$ cat config.mk
export PLATFORM = asap7
export DESIGN_NAME = mpsoc_ahb3_spram_arbiter
export DESIGN_NICKNAME = d
export VERILOG_FILES = /design/src/rtl/mpsoc_ahb3_pkg.sv /design/src/rtl/mpsoc_rr_arbiter.sv /design/src/rtl/mpsoc_ahb3_spram_arbiter.sv
export SDC_FILE = /design/constraint.sdc
export NUM_CORES = 1
export LEC_CHECK = 0
export BUFFER_PORTS_ARGS = -buffer_cell BUFx2_ASAP7_75t_R
export CAP_MARGIN = 10
export CORE_AREA = 0.8 0.8 18.5 18.7
export CORNER = BC
export DETAILED_ROUTE_END_ITERATION = 6
export DIE_AREA = 0 0 19.3 19.5
export GPL_ROUTABILITY_DRIVEN = 0
export PLACE_DENSITY = 0.6
export SLEW_MARGIN = 15
export SYNTH_ARGS = -nofsm -noshare
export SYNTH_HDL_FRONTEND = slang
export SYNTH_HIERARCHICAL = 1
export SYNTH_MINIMUM_KEEP_SIZE = 0
export SYNTH_SLANG_ARGS = --single-unit
$ cat constraint.sdc
# times in ps, capacitances in fF
create_clock -name HCLK -period 250 [get_ports HCLK]
set_clock_uncertainty 5 [all_clocks]
set_input_delay 12.5 -clock HCLK [delete_from_list [all_inputs] [get_ports HCLK]]
set_output_delay 12.5 -clock HCLK [all_outputs]
set_load 2 [all_outputs]
$ cat src/rtl/mpsoc_ahb3_pkg.sv
// Shared AHB3-Lite encodings for the shared-SPRAM arbiter.
// HTRANS/HRESP/HBURST constants plus small transfer-type helpers.
package mpsoc_ahb3_pkg;

  localparam logic [1:0] HTRANS_IDLE   = 2'b00;
  localparam logic [1:0] HTRANS_BUSY   = 2'b01;
  localparam logic [1:0] HTRANS_NONSEQ = 2'b10;
  localparam logic [1:0] HTRANS_SEQ    = 2'b11;

  localparam logic HRESP_OKAY  = 1'b0;
  localparam logic HRESP_ERROR = 1'b1;

  localparam logic [2:0] HBURST_SINGLE = 3'b000;
  localparam logic [2:0] HBURST_INCR4  = 3'b011;

  function automatic logic is_cont(input logic [1:0] t);
    return (t == HTRANS_SEQ) || (t == HTRANS_BUSY);
  endfunction

  function automatic logic is_act(input logic [1:0] t);
    return t != HTRANS_IDLE;
  endfunction

endpackage

$ cat src/rtl/mpsoc_rr_arbiter.sv
// Combinational round-robin priority encoder.
// Lowest requester at or after ptr_i wins, wrapping modulo N.
module mpsoc_rr_arbiter #(
  parameter int N = 4,
  parameter int W = 2
) (
  input  logic [N-1:0] req_i,
  input  logic [W-1:0] ptr_i,
  output logic [N-1:0] gnt_oh_o,
  output logic [W-1:0] gnt_idx_o,
  output logic         gnt_any_o
);

  int j;

  always_comb begin
    gnt_oh_o  = '0;
    gnt_idx_o = '0;
    gnt_any_o = 1'b0;
    j         = 0;
    for (int k = 0; k < N; k++) begin
      j = int'(ptr_i) + k;
      if (j >= N) j = j - N;
      if (!gnt_any_o && req_i[j]) begin
        gnt_any_o   = 1'b1;
        gnt_oh_o[j] = 1'b1;
        gnt_idx_o   = W'(j);
      end
    end
  end

endmodule

$ cat src/rtl/mpsoc_ahb3_spram_arbiter.sv
// Round-robin AHB3-Lite arbiter sharing one SPRAM slave between masters.
// Bursts and locked sequences are never split; losers stall on HREADYOUT.
module mpsoc_ahb3_spram_arbiter
  import mpsoc_ahb3_pkg::*;
#(
  parameter int MASTERS = 4,
  parameter int PLEN    = 32,
  parameter int XLEN    = 32
) (
  input  logic                          HCLK,
  input  logic                          HRESETn,

  input  logic [MASTERS-1:0]            m_HSEL,
  input  logic [MASTERS-1:0][PLEN-1:0]  m_HADDR,
  input  logic [MASTERS-1:0][XLEN-1:0]  m_HWDATA,
  output logic [MASTERS-1:0][XLEN-1:0]  m_HRDATA,
  input  logic [MASTERS-1:0]            m_HWRITE,
  input  logic [MASTERS-1:0][2:0]       m_HSIZE,
  input  logic [MASTERS-1:0][2:0]       m_HBURST,
  input  logic [MASTERS-1:0][3:0]       m_HPROT,
  input  logic [MASTERS-1:0][1:0]       m_HTRANS,
  input  logic [MASTERS-1:0]            m_HMASTLOCK,
  output logic [MASTERS-1:0]            m_HREADYOUT,
  output logic [MASTERS-1:0]            m_HRESP,

  output logic                          s_HSEL,
  output logic [PLEN-1:0]               s_HADDR,
  output logic [XLEN-1:0]               s_HWDATA,
  input  logic [XLEN-1:0]               s_HRDATA,
  output logic                          s_HWRITE,
  output logic [2:0]                    s_HSIZE,
  output logic [2:0]                    s_HBURST,
  output logic [3:0]                    s_HPROT,
  output logic [1:0]                    s_HTRANS,
  output logic                          s_HMASTLOCK,
  output logic                          s_HREADY,
  input  logic                          s_HREADYOUT,
  input  logic                          s_HRESP
);

  localparam int MW = (MASTERS > 1) ? $clog2(MASTERS) : 1;

  logic [MW-1:0] aowner_q, aowner_d;
  logic [MW-1:0] downer_q, downer_d;
  logic [MW-1:0] rr_ptr_q, rr_ptr_d;
  logic          dvalid_q, dvalid_d;
  logic          locked_q, locked_d;
  logic          hold_q, hold_d;

  logic [MASTERS-1:0] req, act, gnt_oh;
  logic [MW-1:0]      win, win_nxt;
  logic               win_any;
  logic [1:0]         own_trans;
  logic               own_cont, arb_en, regrant, fwd;

  always_comb begin
    for (int i = 0; i < MASTERS; i++) begin
      act[i] = m_HSEL[i] && is_act(m_HTRANS[i]);
      req[i] = m_HSEL[i] && (m_HTRANS[i] == HTRANS_NONSEQ);
    end
  end

  mpsoc_rr_arbiter #(
    .N (MASTERS),
    .W (MW)
  ) u_rr (
    .req_i     (req),
    .ptr_i     (rr_ptr_q),
    .gnt_oh_o  (gnt_oh),
    .gnt_idx_o (win),
    .gnt_any_o (win_any)
  );

  assign win_nxt   = (win == MW'(MASTERS - 1)) ? '0 : win + MW'(1);
  assign own_trans = m_HTRANS[aowner_q];
  assign own_cont  = m_HSEL[aowner_q] &&
                     (is_cont(own_trans) || m_HMASTLOCK[aowner_q]);

  // hold_q keeps a fresh grant stable until its first address is taken
  assign arb_en  = s_HREADYOUT && !locked_q && !hold_q &&
                   !own_cont && win_any;
  assign regrant = arb_en && !gnt_oh[aowner_q];
  assign fwd     = HRESETn && !regrant && act[aowner_q];

  assign s_HSEL      = HRESETn && m_HSEL[aowner_q];
  assign s_HTRANS    = fwd ? own_trans : HTRANS_IDLE;
  assign s_HADDR     = m_HADDR[aowner_q];
  assign s_HWRITE    = m_HWRITE[aowner_q];
  assign s_HSIZE     = m_HSIZE[aowner_q];
  assign s_HBURST    = m_HBURST[aowner_q];
  assign s_HPROT     = m_HPROT[aowner_q];
  assign s_HMASTLOCK = m_HMASTLOCK[aowner_q];
  assign s_HREADY    = s_HREADYOUT;
  assign s_HWDATA    = m_HWDATA[downer_q];
  assign m_HRDATA    = {MASTERS{s_HRDATA}};

  always_comb begin
    for (int i = 0; i < MASTERS; i++) begin
      m_HREADYOUT[i] = 1'b1;
      m_HRESP[i]     = HRESP_OKAY;
      if (HRESETn) begin
        if (dvalid_q && downer_q == MW'(i)) begin
          m_HREADYOUT[i] = s_HREADYOUT;
          m_HRESP[i]     = s_HRESP;
        end else if (fwd && aowner_q == MW'(i)) begin
          m_HREADYOUT[i] = s_HREADYOUT;
        end else if (act[i]) begin
          m_HREADYOUT[i] = 1'b0;
        end
      end
    end
  end

  always_comb begin
    aowner_d = aowner_q;
    rr_ptr_d = rr_ptr_q;
    downer_d = downer_q;
    dvalid_d = dvalid_q;
    locked_d = locked_q;
    hold_d   = hold_q && !s_HREADYOUT;
    if (arb_en) rr_ptr_d = win_nxt;
    if (regrant) begin
      aowner_d = win;
      hold_d   = 1'b1;
    end
    if (s_HREADYOUT) begin
      dvalid_d = fwd;
      locked_d = fwd && m_HMASTLOCK[aowner_q];
      if (fwd) downer_d = aowner_q;
    end
  end

  always_ff @(posedge HCLK or negedge HRESETn) begin
    if (!HRESETn) begin
      aowner_q <= '0;
      downer_q <= '0;
      rr_ptr_q <= '0;
      dvalid_q <= 1'b0;
      locked_q <= 1'b0;
      hold_q   <= 1'b0;
    end else begin
      aowner_q <= aowner_d;
      downer_q <= downer_d;
      rr_ptr_q <= rr_ptr_d;
      dvalid_q <= dvalid_d;
      locked_q <= locked_d;
      hold_q   <= hold_d;
    end
  end

endmodule

# == Word level (Yosys, flattened, before mapping) ==
# Cells that the tools add are included.
# W data, S select, Z words.
# word_totals
ff_bits,9
latch_bits,0
ram_bits,0
romBits,0
input_bits,352
out_inout_bits,216
wordCells,181
mem_count,0
# op_classes
add_sub_neg,8
n_mul,0
div_mod_pow,0
n_lt_le_gt_ge,14
eq_ne,13
shifts,0
mux,85
bitwise,3
n_reduce_logical,52
# op_table
operator,n
$mux W32,6
$bmux W32 S2,2
$ge A32 B1 Y1 const B,4
$lt A32 B4 Y1 const B,4
$ge A32 B4 Y1 const B,3
$sub A32 B4 Y32 const B,3
$mux W1,46
$logic_and A1 B1 Y1,34
$eq A2 B2 Y1 const B,10
$mux W4,5
$bmux W1 S2,9
$mux W2,7
$bmux W3 S2,2
$or A4 B4 Y4,3
$logic_not A1 Y1,9
$bmux W4 S2,1
$demux W1 S2,4
$reduce_bool A2 Y1,4
$add A2 B2 Y3 const B,2
$eq A2 B1 Y1 const B,3
$lt A2 B3 Y1 const B,2
$mux W3,2
$bmux W2 S2,1
$logic_not A2 Y1,2
other kinds (6),7

# == Logic depth before layout (Yosys ltp) ==
# Gate-level depths: netlist of run 1.
# depth
word_depth,26
depth_mapped,12
depth_no_buf,11

# == Hierarchy ==
# Netlist of run 1, hierarchy kept.
# by_module_without_submodules
module,instances,cells_per_inst,area_per_inst_um2,seq_area_each_um2
mpsoc_ahb3_spram_arbiter,1,751,67.899,3.412
mpsoc_rr_arbiter,1,29,3.237,0.000

# == Worst setup path before layout of run 1 ==
# No wires, ideal clock.
# synth_timing
kind,register to output
startpoint,reg rr_ptr_q[1]
endpoint,out s_HTRANS[1]
t_arrival_ps,231.5
path_slack_ps,1.0
path_stages_with_launch,13
n_path_buf,2
path_cell_list,DFFASRHQNx1 INVx1 BUFx12f INVx8 AO22x2 OA211x2 NAND2x1 OA211x2 OAI21x1 AO21x1 BUFx6f AND3x2 OA211x2
# synth_between
elab_chain_len,23
# synth_rtl
item,line,rtl
"start, declared",mpsoc_ahb3_spram_arbiter.sv:45,"logic [MW-1:0] rr_ptr_q, rr_ptr_d;"
"start signal, assigned",mpsoc_ahb3_spram_arbiter.sv:144,rr_ptr_q <= rr_ptr_d;
branches (longest 14 deep; another with $sub A32 B4 Y32),--,
$mux W4 (*),mpsoc_rr_arbiter.sv:24,if (!gnt_any_o && req_i[j]) begin
named net gnt_oh[0],mpsoc_ahb3_spram_arbiter.sv:50,"logic [MASTERS-1:0] req, act, gnt_oh;"
$bmux W1 S2 (*),mpsoc_ahb3_spram_arbiter.sv:82,assign regrant = arb_en && !gnt_oh[aowner_q];
$mux W1 (not written as such) (*),mpsoc_ahb3_spram_arbiter.sv:82,
$logic_not A1 Y1 (*),mpsoc_ahb3_spram_arbiter.sv:82,
$logic_and A1 B1 Y1 (*),mpsoc_ahb3_spram_arbiter.sv:82,
$logic_not A1 Y1 (*),mpsoc_ahb3_spram_arbiter.sv:83,assign fwd = HRESETn && !regrant && act[aowner_q];
$logic_and A1 B1 Y1 (*) (2 in a row),mpsoc_ahb3_spram_arbiter.sv:83,
$mux W2 (*),mpsoc_ahb3_spram_arbiter.sv:86,assign s_HTRANS = fwd ? own_trans : HTRANS_IDLE;
"end, declared",mpsoc_ahb3_spram_arbiter.sv:34,"output logic [1:0] s_HTRANS,"
# Mark *: on every way through the listed nets, which the timed path passes. The select of a mux whose other input is x is not followed.

# == Final worst setup path of run 1 ==
# Ends and elaborated chain as after synthesis.

==> results.sh, run 1 <==
export IMPL_cts_clk_slew_worst_paths_ps=11
export IMPL_yosys_warnings=33
export IMPL_period_minus_slack_ps=289
export IMPL_arrival_ps=271
export IMPL_critical_path_buf_inv_count=4
export IMPL_peakVddDrop_v=0.00697
export IMPL_place_area_um2=94.5
export IMPL_max_slew_margin_rel_pct=54.7
export IMPL_critical_path_cell_chain="INVx1, BUFx6f, INVx8, AO22x2, OA211x2, NAND2x1, OA211x2, OAI21x1, AO21x2, AND3x2, OA211x2, BUFx2"
export IMPL_dp_hpwl_mm=2.05
export IMPL_cpMostUsedCell="OA211x2"
export IMPL_slowest_stage="DFFASRHQNx1"
export IMPL_fp_dieH_um=19.5
export IMPL_syn2layout_area_growth_pct=39.1
export IMPL_clkLatencyLatePin_ps=35
export IMPL_ctsLongestPathBuffers=2
export IMPL_drive_gt1_share_pct=76.7
export IMPL_final_cell_area_um2=99.0
export IMPL_vias=7676
export IMPL_numClockSinks=9
export IMPL_numPlacedInstances=1175
export IMPL_hold_viol=0
export IMPL_die_area_um2=376
export IMPL_endpoint_kind="primary output"
export IMPL_failed_checks="setup timing"
export IMPL_grt_pass1_vias=7336
export IMPL_hold_path_class="in -> reg"
export IMPL_critPathKind="reg -> out"
export IMPL_setup_viol=22
export IMPL_portBuffers=407
export IMPL_htreeDepth=1
export IMPL_antennaDiodeCount=0
export IMPL_layout_common_cells="BUFx2, AO21x1, AND2x2"
export IMPL_max_slew_worst_pin_slew_ps=145
export IMPL_grt_usage_pct=7.42
export IMPL_rsz0062_at_grt="yes"
export IMPL_cp_max_fo=6
export IMPL_drt_iter0_markers=107
export IMPL_min_period_over_period_pct=116
export IMPL_fmax_mhz=3460
export IMPL_synth_area_um2=71.1
export IMPL_routed_wl_m3_mm=1.05
export IMPL_layout_setup_ws_ps=-38.9
export IMPL_nNetsFinal=1419
export IMPL_final_common_cell="BUFx2"
export IMPL_rows=66
export IMPL_post_route_drc_count=0
export IMPL_io_pins=568
export IMPL_syn_area_per_cell_um2=0.0912
export IMPL_power_mw=2.96
export IMPL_synth_cells=780
export IMPL_rrSetupSlack_ps=2
export IMPL_routed_wl_mm=2.55
export IMPL_core_area_um2=315
export IMPL_hold_ws_ps=2.38
export IMPL_start_util_pct=22.6
export IMPL_wl_m4_um=468
export IMPL_dp_slack_ps=-8.63
export IMPL_yosysUniqueCellTypes=34
export IMPL_fin_util_pct=31.4
export IMPL_maxCapViolations=0
export IMPL_p_leak_nw=71.4
export IMPL_cpLargestDelayFamily="compound AO/OA/AOI/OAI gates"
export IMPL_final_cells=1198
export IMPL_first_pass_iters=3
export IMPL_wl_per_cell_um=2.13
export IMPL_synth_seq_cells=9
export IMPL_slowest_delay_ps=42
export IMPL_ant_nets=0
export IMPL_power_density_nw_per_um2=29900
export IMPL_ys_flop_type="DFFASRHQNx1"
export IMPL_cts_buffers=3
export IMPL_grt_overflow=0
export IMPL_cts_root_buffer="BUFx4"
export IMPL_status="complete, but fails checks"
export IMPL_ys_seq_area_share_pct=4.80
export IMPL_crit_path_start_kind="flop"
export IMPL_slew_viol_final=0
export IMPL_fin_tns_setup_ps=-312
export IMPL_avgViaCountPerCell=6.41
export IMPL_required_ps=233
export IMPL_grt_max_degree=86
export IMPL_die_w_um=19.3
export IMPL_wl_m2_um=862
export IMPL_grt_pass1_wl_mm=3.66
export IMPL_cts_tree="done"
export IMPL_async_reset_ff_share_pct=100
==> cell type report <==
type                       instances  area, µm²
fill                            1527        216
multi-input combinational        559       53.1
timing repair buffer             459       36.4
tap                              132       3.85
sequential                         9       3.41
inverter                          25       1.33
tie                                9      0.394
clock buffer                       4      0.379
timing repair inverter             1     0.0583
==> path summary, 6_finish.rpt <==
kind | start | end | cells after the start
max reg2reg | rr_ptr_q[1] | downer_q[0] | 13
min | s_HREADYOUT | hold_q | 3
min in group asynchronous | HRESETn | dvalid_q | 3
max | rr_ptr_q[1] | s_HTRANS[1] | 12
max in group asynchronous | HRESETn | aowner_q[0] | 3
min reg2reg | hold_q | hold_q | 1
==> registers in the layout, indices dropped and copies added (netlist names) <==
register	cells
rr_ptr_q	2
dvalid_q	1
hold_q	1
locked_q	1
aowner_q	2
downer_q	2
==> per-layer routing <==
| layer | GRT usage, % | share of wire (%) | vias to the layer above |
|---|---|---|---|
| M1 | - | - | 3032 |
| M2 | 15.2 | 34 | 3661 |
| M3 | 13.5 | 41 | 669 |
| M4 | 5.32 | 18 | 199 |
| M5 | 1.79 | 4.9 | 113 |
| M6 | 1.27 | 1.5 | 2 |
| M7 | 0 | 0 | - |
==> kinds of logic (layout without fill, tap and decap cells) <==
| logic type | count (synthesis) | after routing | share of synthesized area [%] |
|---|---|---|---|
| AOI/OAI and AO/OA | 281 | 281 | 38.8 |
| xor gates and xnor gates | 1 | 1 | 0.225 |
| buffers and inverters | 211 | 489 | 21.7 |
| DFF | 9 | 9 | 4.80 |
| other | 1 | 9 | 0.0615 |
| and+or+nand+nor | 277 | 277 | 34.5 |
==> report_power, final <==
part           switching [mW]  total (mW)  internal [mW]
clock                  0.0202      0.0539         0.0336
combinational            1.18        2.80           1.63
sequential             0.0237       0.106         0.0822
total                    1.22        2.96           1.74
==> Yosys cell counts, types with 2 or more instances <==
master         n  area [µm²]
BUFx2        179        13.0
AO21x1       164        14.3
AND2x2       160        14.0
OA21x2        84        8.57
OR2x2         81        7.09
INVx1         20       0.875
NAND2x1       11       0.962
DFFASRHQNx1    9        3.41
OA211x2        9        1.05
AND3x1         8       0.700
AO221x1        7        1.02
AO211x2        4       0.933
NOR2x1         4       0.350
OAI21x1        4       0.467
AND3x2         3       0.306
AND5x1         3       0.350
AOI21x1        3       0.350
BUFx4f         3       0.350
INVx2          3       0.175
OR3x1          3       0.262
AND2x4         2       0.292
AO22x2         2       0.292
AOI22x1        2       0.292
BUFx12f        2       0.525
==> worst register-to-register path, stage delays in order (launching register included) <==
cell	delay (ps)
DFFASRHQNx1	42
INVx1	11
BUFx6f	17
INVx8	7
AO22x2	19
OA211x2	22
NAND2x1	8
OA211x2	21
OAI21x1	6
AO21x2	22
BUFx3	16
BUFx6f	14
NAND2x2	9
OA21x2	16
==> timing repair <==
action / in CTS / in global routing
cloned: 1 / 5
resized for setup: 15 / 29
endpoints found under the setup margin: 22 / 74
pin swaps: 4 / 38
hold endpoints to repair: 11 / 0
setup buffers: 4 / 6
hold buffers: 3 / 0
No activity file was read; power rests on OpenSTA's default activity.
==> inputs of run 2 (changes only) <==
--- a/config.mk
+++ b/config.mk
@@ -12,8 +12,8 @@
 export DETAILED_ROUTE_END_ITERATION = 6
 export DIE_AREA = 0 0 19.3 19.5
 export GPL_ROUTABILITY_DRIVEN = 0
+export GPL_TIMING_DRIVEN = 0
 export PLACE_DENSITY = 0.6
-export SLEW_MARGIN = 15
 export SYNTH_ARGS = -nofsm -noshare
 export SYNTH_HDL_FRONTEND = slang
 export SYNTH_HIERARCHICAL = 1
==> results.sh, run 2 (synthesis gave the netlist of run 1 again) <==
export IMPL_status="complete, but fails checks"
export IMPL_failed_checks="setup timing"
export IMPL_fmax_mhz=3350
export IMPL_ant_nets=0
export IMPL_grt_pass1_wl_mm=4.58
export IMPL_cts_tree="done"
export IMPL_syn2layout_area_growth_pct=64.2
export IMPL_period_minus_slack_ps=298
export IMPL_critical_path_buf_inv_count=3
export IMPL_switching_share_pct=42.0
export IMPL_fin_util_pct=37.1
export IMPL_holdPathStages=3
export IMPL_nNetsFinal=1694
export IMPL_endpoint_kind="primary output"
export IMPL_peakVddDrop_v=0.00498
export IMPL_critPathKind="reg -> out"
export IMPL_die_area_um2=376
export IMPL_cpLargestDelayFamily="compound AO/OA/AOI/OAI gates"
export IMPL_grt_usage_pct=9.42
export IMPL_routed_wl_mm=3.10
export IMPL_maxCapViolations=0
export IMPL_slowest_stage="DFFASRHQNx1"
export IMPL_fillers=1760
export IMPL_layout_common_cells="BUFx2, AO21x1, AND2x2"
export IMPL_start_util_pct=22.6
export IMPL_io_pins=568
export IMPL_intPower_mw=1.78
export IMPL_setup_viol=45
export IMPL_power_frac_comb_pct=94.9
export IMPL_rsz0062_at_grt="yes"
export IMPL_switchingPower_mw=1.29
export IMPL_core_area_um2=315
export IMPL_drive_gt1_share_pct=81.6
export IMPL_cts_clk_slew_worst_paths_ps=11
export IMPL_dp_hpwl_mm=2.72
export IMPL_cts_root_buffer="BUFx4"
export IMPL_hp_start="s_HREADYOUT"
export IMPL_final_common_cell="BUFx2"
export IMPL_min_period_over_period_pct=119
export IMPL_power_density_nw_per_um2=26300
export IMPL_multiInputGateArea_um2=52.4
export IMPL_arrival_ps=281
export IMPL_numClockSinks=9
export IMPL_dp_slack_ps=-26.1
export IMPL_reg_top3="aowner_q x2, downer_q x2, rr_ptr_q x2"
export IMPL_first_pass_iters=4
export IMPL_slowest_delay_ps=47
export IMPL_grt_max_degree=12
export IMPL_layout_setup_ws_ps=-48.4
export IMPL_fin_tns_setup_ps=-420
export IMPL_cts_buffers=3
export IMPL_crit_path_start_kind="flop"
export IMPL_cp_max_fo=7
export IMPL_drt_iter0_markers=103
export IMPL_htreeDepth=1
export IMPL_portBuffers=534
export IMPL_critical_path_cell_chain="INVx2, INVx2, AO21x1, OA211x2, NAND2x1, OA211x2, OAI21x1, AO21x2, AND3x4, OA211x2, BUFx3"
export IMPL_hold_path_class="in -> reg"
export IMPL_required_ps=233
export IMPL_avgViaCountPerCell=6.05
export IMPL_slew_viol_final=0
export IMPL_clkLatencyLatePin_ps=35
export IMPL_min_to="dvalid_q"
export IMPL_max_slew_margin_rel_pct=84.5
export IMPL_reg2regPathDepth=11
export IMPL_cpMostUsedCell="OA211x2"
export IMPL_vias=8914
export IMPL_rrSetupSlack_ps=5
export IMPL_fp_dieH_um=19.5
export IMPL_antennaDiodeCount=0
export IMPL_timing_rr_end="downer_q[1]"
export IMPL_power_share_sequential_pct=3.3
export IMPL_r2r_start="rr_ptr_q[0]"
export IMPL_ctsLongestPathBuffers=2
export IMPL_ff_latch_area_um2=3.41
export IMPL_grt_overflow=0
export IMPL_rows=66
export IMPL_p_leak_nw=80.4
export IMPL_grt_pass1_vias=8819
export IMPL_pwr_share_clk_pct=1.8
export IMPL_wl_per_cell_um=2.10
export IMPL_die_w_um=19.3
export IMPL_max_slew_worst_pin_slew_ps=49.7
export IMPL_post_route_drc_count=0
export IMPL_hold_viol=0
[run 2: changes by cell type in the layout (fill, tap and decap cells not counted), moves of 2 or more]
cell	delta
BUFx3	-13
BUFx2	+292
BUFx4f	+4
BUFx6f	-3
AND2x2	+14
BUFx12f	-3
BUFx16f	-2
AND2x4	-14
[run 2: power by group through the flow]
stage                     Sequential, mW  Combinational [mW]  Clock [mW]
after floorplan                    0.102                2.10           0
after global placement             0.106                2.84           0
final                              0.102                2.92      0.0538
after CTS                          0.105                2.92      0.0535
after detailed placement           0.106                2.85           0
after global routing               0.104                3.05      0.0563
[run 2: cell type report]
class / instances / share of cell area, %
Multi-Input combinational cell: 559 / 44.9
Timing Repair Buffer: 550 / 34.7
Buffer: 185 / 12.4
Tap cell: 132 / 3.30
Sequential cell: 9 / 2.92
Inverter: 25 / 1.11
Tie cell: 9 / 0.337
Clock buffer: 4 / 0.325
[run 2: worst max-delay path by stage]
stage / from / endpoint / slack [ps] / cells past startpoint
detailed placement: m_HTRANS[6] / s_HTRANS[1] / -26 / 14
floorplan: rr_ptr_q[1] / s_HTRANS[1] / 1 / 12
global route: rr_ptr_q[1] / s_HTRANS[1] / -57 / 12
global placement: rr_ptr_q[0] / s_HTRANS[1] / -27 / 12
CTS: rr_ptr_q[1] / s_HTRANS[1] / -51 / 13
finish: rr_ptr_q[0] / s_HTRANS[1] / -48 / 11
[run 2: through the flow]
step / cells / hold slack, ps / instance area, µm² / power (mW)
2_1_floorplan: 788 / -9.40 / 71.5 / 2.20
3_3_place_gp: 1454 / 12.1 / 114 / 2.95
3_5_place_dp: 1454 / 12.5 / 114 / 2.95
4_1_cts: 1471 / 2.99 / 117 / 3.08
5_1_grt: 1473 / 3.35 / 117 / 3.21
6_report: 1473 / 1.55 / 117 / 3.08
[run 2: worst reg2reg max path: stages (launching register included)]
cell,delay [ps]
DFFASRHQNx1,47
INVx2,17
INVx2,15
AO21x1,17
OA211x2,26
NAND2x1,8
OA211x2,20
OAI21x1,7
AO21x2,24
BUFx3,19
NAND2x2,10
OA21x2,16
[run 2: layer usage]
layer | vias up | global-route usage, % | wire, µm | share of wire (%)
M6 | 0 | 0 | 0 | 0
M2 | 4189 | 18.2 | 1030 | 33
M3 | 870 | 17.9 | 1280 | 41
M1 | 3582 | - | - | -
M5 | 0 | 4.42 | 270 | 8.7
M4 | 273 | 6.02 | 513 | 17
M7 | - | 0 | 0 | 0
[run 2: timing repair]
action                                  in CTS  in global routing
gates cloned                                 2                  0
resized for setup                           29                  6
hold buffers                                 3                  0
endpoints found under the setup margin      52                 63
endpoints found under the hold margin       11                  0
pin swaps                                    4                  1
setup buffers                                8                  3
==> inputs of run 3 (changes only) <==
--- a/config.mk
+++ b/config.mk
@@ -7,13 +7,13 @@
 export LEC_CHECK = 0
 export BUFFER_PORTS_ARGS = -buffer_cell BUFx2_ASAP7_75t_R
 export CAP_MARGIN = 10
-export CORE_AREA = 0.8 0.8 18.5 18.7
+export CORE_AREA = 2 2 17.3 17.5
 export CORNER = BC
 export DETAILED_ROUTE_END_ITERATION = 6
 export DIE_AREA = 0 0 19.3 19.5
 export GPL_ROUTABILITY_DRIVEN = 0
 export GPL_TIMING_DRIVEN = 0
-export PLACE_DENSITY = 0.6
+export PLACE_DENSITY = 0.75
 export SYNTH_ARGS = -nofsm -noshare
 export SYNTH_HDL_FRONTEND = slang
 export SYNTH_HIERARCHICAL = 1
==> results.sh, run 3 (synthesis gave the netlist of run 1 again) <==
export IMPL_status="complete, but fails checks"
export IMPL_failed_checks="setup timing"
export IMPL_wl_per_cell_um=2.57
export IMPL_routed_wl_mm=3.73
export IMPL_portBuffers=534
export IMPL_numClockSinks=9
export IMPL_reg2regPathDepth=12
export IMPL_io_pins=568
export IMPL_grt_pass1_vias=8417
export IMPL_final_cell_area_um2=116
export IMPL_hold_viol=0
export IMPL_drive_gt1_share_pct=81.6
export IMPL_cts_clk_slew_worst_paths_ps=11
export IMPL_die_area_um2=376
export IMPL_fillers=1335
export IMPL_die_w_um=19.3
export IMPL_layout_common_cells="BUFx2, AO21x1, AND2x2"
export IMPL_crit_path_start_kind="flop"
export IMPL_cts_buffers=3
export IMPL_ant_nets=0
export IMPL_grt_max_degree=11
export IMPL_ctsLongestPathBuffers=2
export IMPL_dp_slack_ps=-27.8
export IMPL_grt_usage_pct=11.1
export IMPL_nNetsFinal=1692
export IMPL_slew_viol_final=0
export IMPL_min_period_over_period_pct=120
export IMPL_antennaDiodeCount=0
export IMPL_cts_root_buffer="BUFx4"
export IMPL_fin_util_pct=50.5
export IMPL_required_ps=233
export IMPL_p_leak_nw=80.7
export IMPL_max_slew_worst_pin_slew_ps=45.4
export IMPL_first_pass_iters=4
export IMPL_hold_ws_ps=3.43
export IMPL_start_util_pct=30.9
export IMPL_cts_tree="done"
export IMPL_rsz0062_at_grt="yes"
export IMPL_power_mw=3.09
export IMPL_hold_path_class="in -> reg"
export IMPL_holdPathStages=3
export IMPL_avgViaCountPerCell=6.16
export IMPL_htreeDepth=1
export IMPL_grt_pass1_wl_mm=5.20
export IMPL_maxCapViolations=0
export IMPL_reg_top3="aowner_q x2, downer_q x2, rr_ptr_q x2"
export IMPL_clkLatencyLatePin_ps=35
export IMPL_dp_hpwl_mm=3.40
export IMPL_place_area_um2=114
export IMPL_critPathKind="reg -> out"
export IMPL_core_area_um2=230
export IMPL_rows=56
export IMPL_fmax_mhz=3350
export IMPL_layout_setup_ws_ps=-48.9
export IMPL_period_minus_slack_ps=299
export IMPL_syn2layout_area_growth_pct=63.5
export IMPL_power_density_nw_per_um2=26500
export IMPL_grt_overflow=0
export IMPL_max_slew_margin_rel_pct=85.8
export IMPL_drt_iter0_markers=174
export IMPL_cp_max_fo=8
export IMPL_vias=8939
export IMPL_arrival_ps=281
export IMPL_fp_dieH_um=19.5
export IMPL_final_common_cell="BUFx2"
export IMPL_peakVddDrop_v=0.00840
export IMPL_setup_viol=6
export IMPL_post_route_drc_count=0
export IMPL_endpoint_kind="primary output"
[run 3: cell type report]
type                            instances  area (µm²)  share of cell area (%)
Buffer                                185        14.8                    12.7
Clock buffer                            4       0.379                   0.326
Inverter                               25        1.30                    1.12
Multi-Input combinational cell        559        52.4                    45.1
Sequential cell                         9        3.41                    2.93
Tap cell                              112        3.27                    2.81
Tie cell                                9       0.394                   0.338
Timing Repair Buffer                  548        40.3                    34.7
[run 3: worst max-delay path, stage by stage, from the launching register on]
cell and delay (ps):
DFFASRHQNx1 46, INVx2 12, BUFx12f 16, INVx8 6, AO22x2 19, OA211x2 22
NAND2x1 8, OA211x2 20, OAI21x1 7, AO21x2 24, AND3x4 22, OA211x2 28
BUFx6f 13
[run 3: per-layer routing]
layer  vias to the layer above  wire [µm]  global-route usage (%)
M1                        3578          -                       -
M2                        4192       1010                    17.8
M3                         892       1510                    20.3
M4                         271        862                    11.3
M5                           4        353                    5.79
M6                           2          0                       0
M7                           -          0                       0
[run 3: worst paths after layout]
kind	start	to	slack, ps
worst max-delay path	rr_ptr_q[1]	s_HTRANS[1]	-49
worst min-delay path	s_HREADYOUT	dvalid_q	3
worst max register to register	rr_ptr_q[1]	downer_q[0]	4
worst min register to register	hold_q	hold_q	35
max in group asynchronous	HRESETn	downer_q[0]	221
min in group asynchronous	HRESETn	locked_q	5
[run 3: what timing repair did]
item	4_1_cts	5_1_grt
endpoints found under the hold margin	11	0
setup endpoints to repair	52	53
setup buffers	8	2
gates cloned	0	1
hold buffers	3	0
gates resized for setup	14	27
pin swaps	3	1
[run 3: report_power, final]
part	internal (mW)	switching, mW
logic	1.67	1.26
registers	0.0822	0.0186
clock network	0.0336	0.0205
[run 3: stage by stage]
| stage | setup TNS, ps | std cells |
|---|---|---|
| finish | -243 | 1451 |
| global route | -301 | 1451 |
| CTS | -528 | 1449 |
| detailed placement | -149 | 1434 |
| global placement | -134 | 1434 |
| floorplan | 0 | 788 |
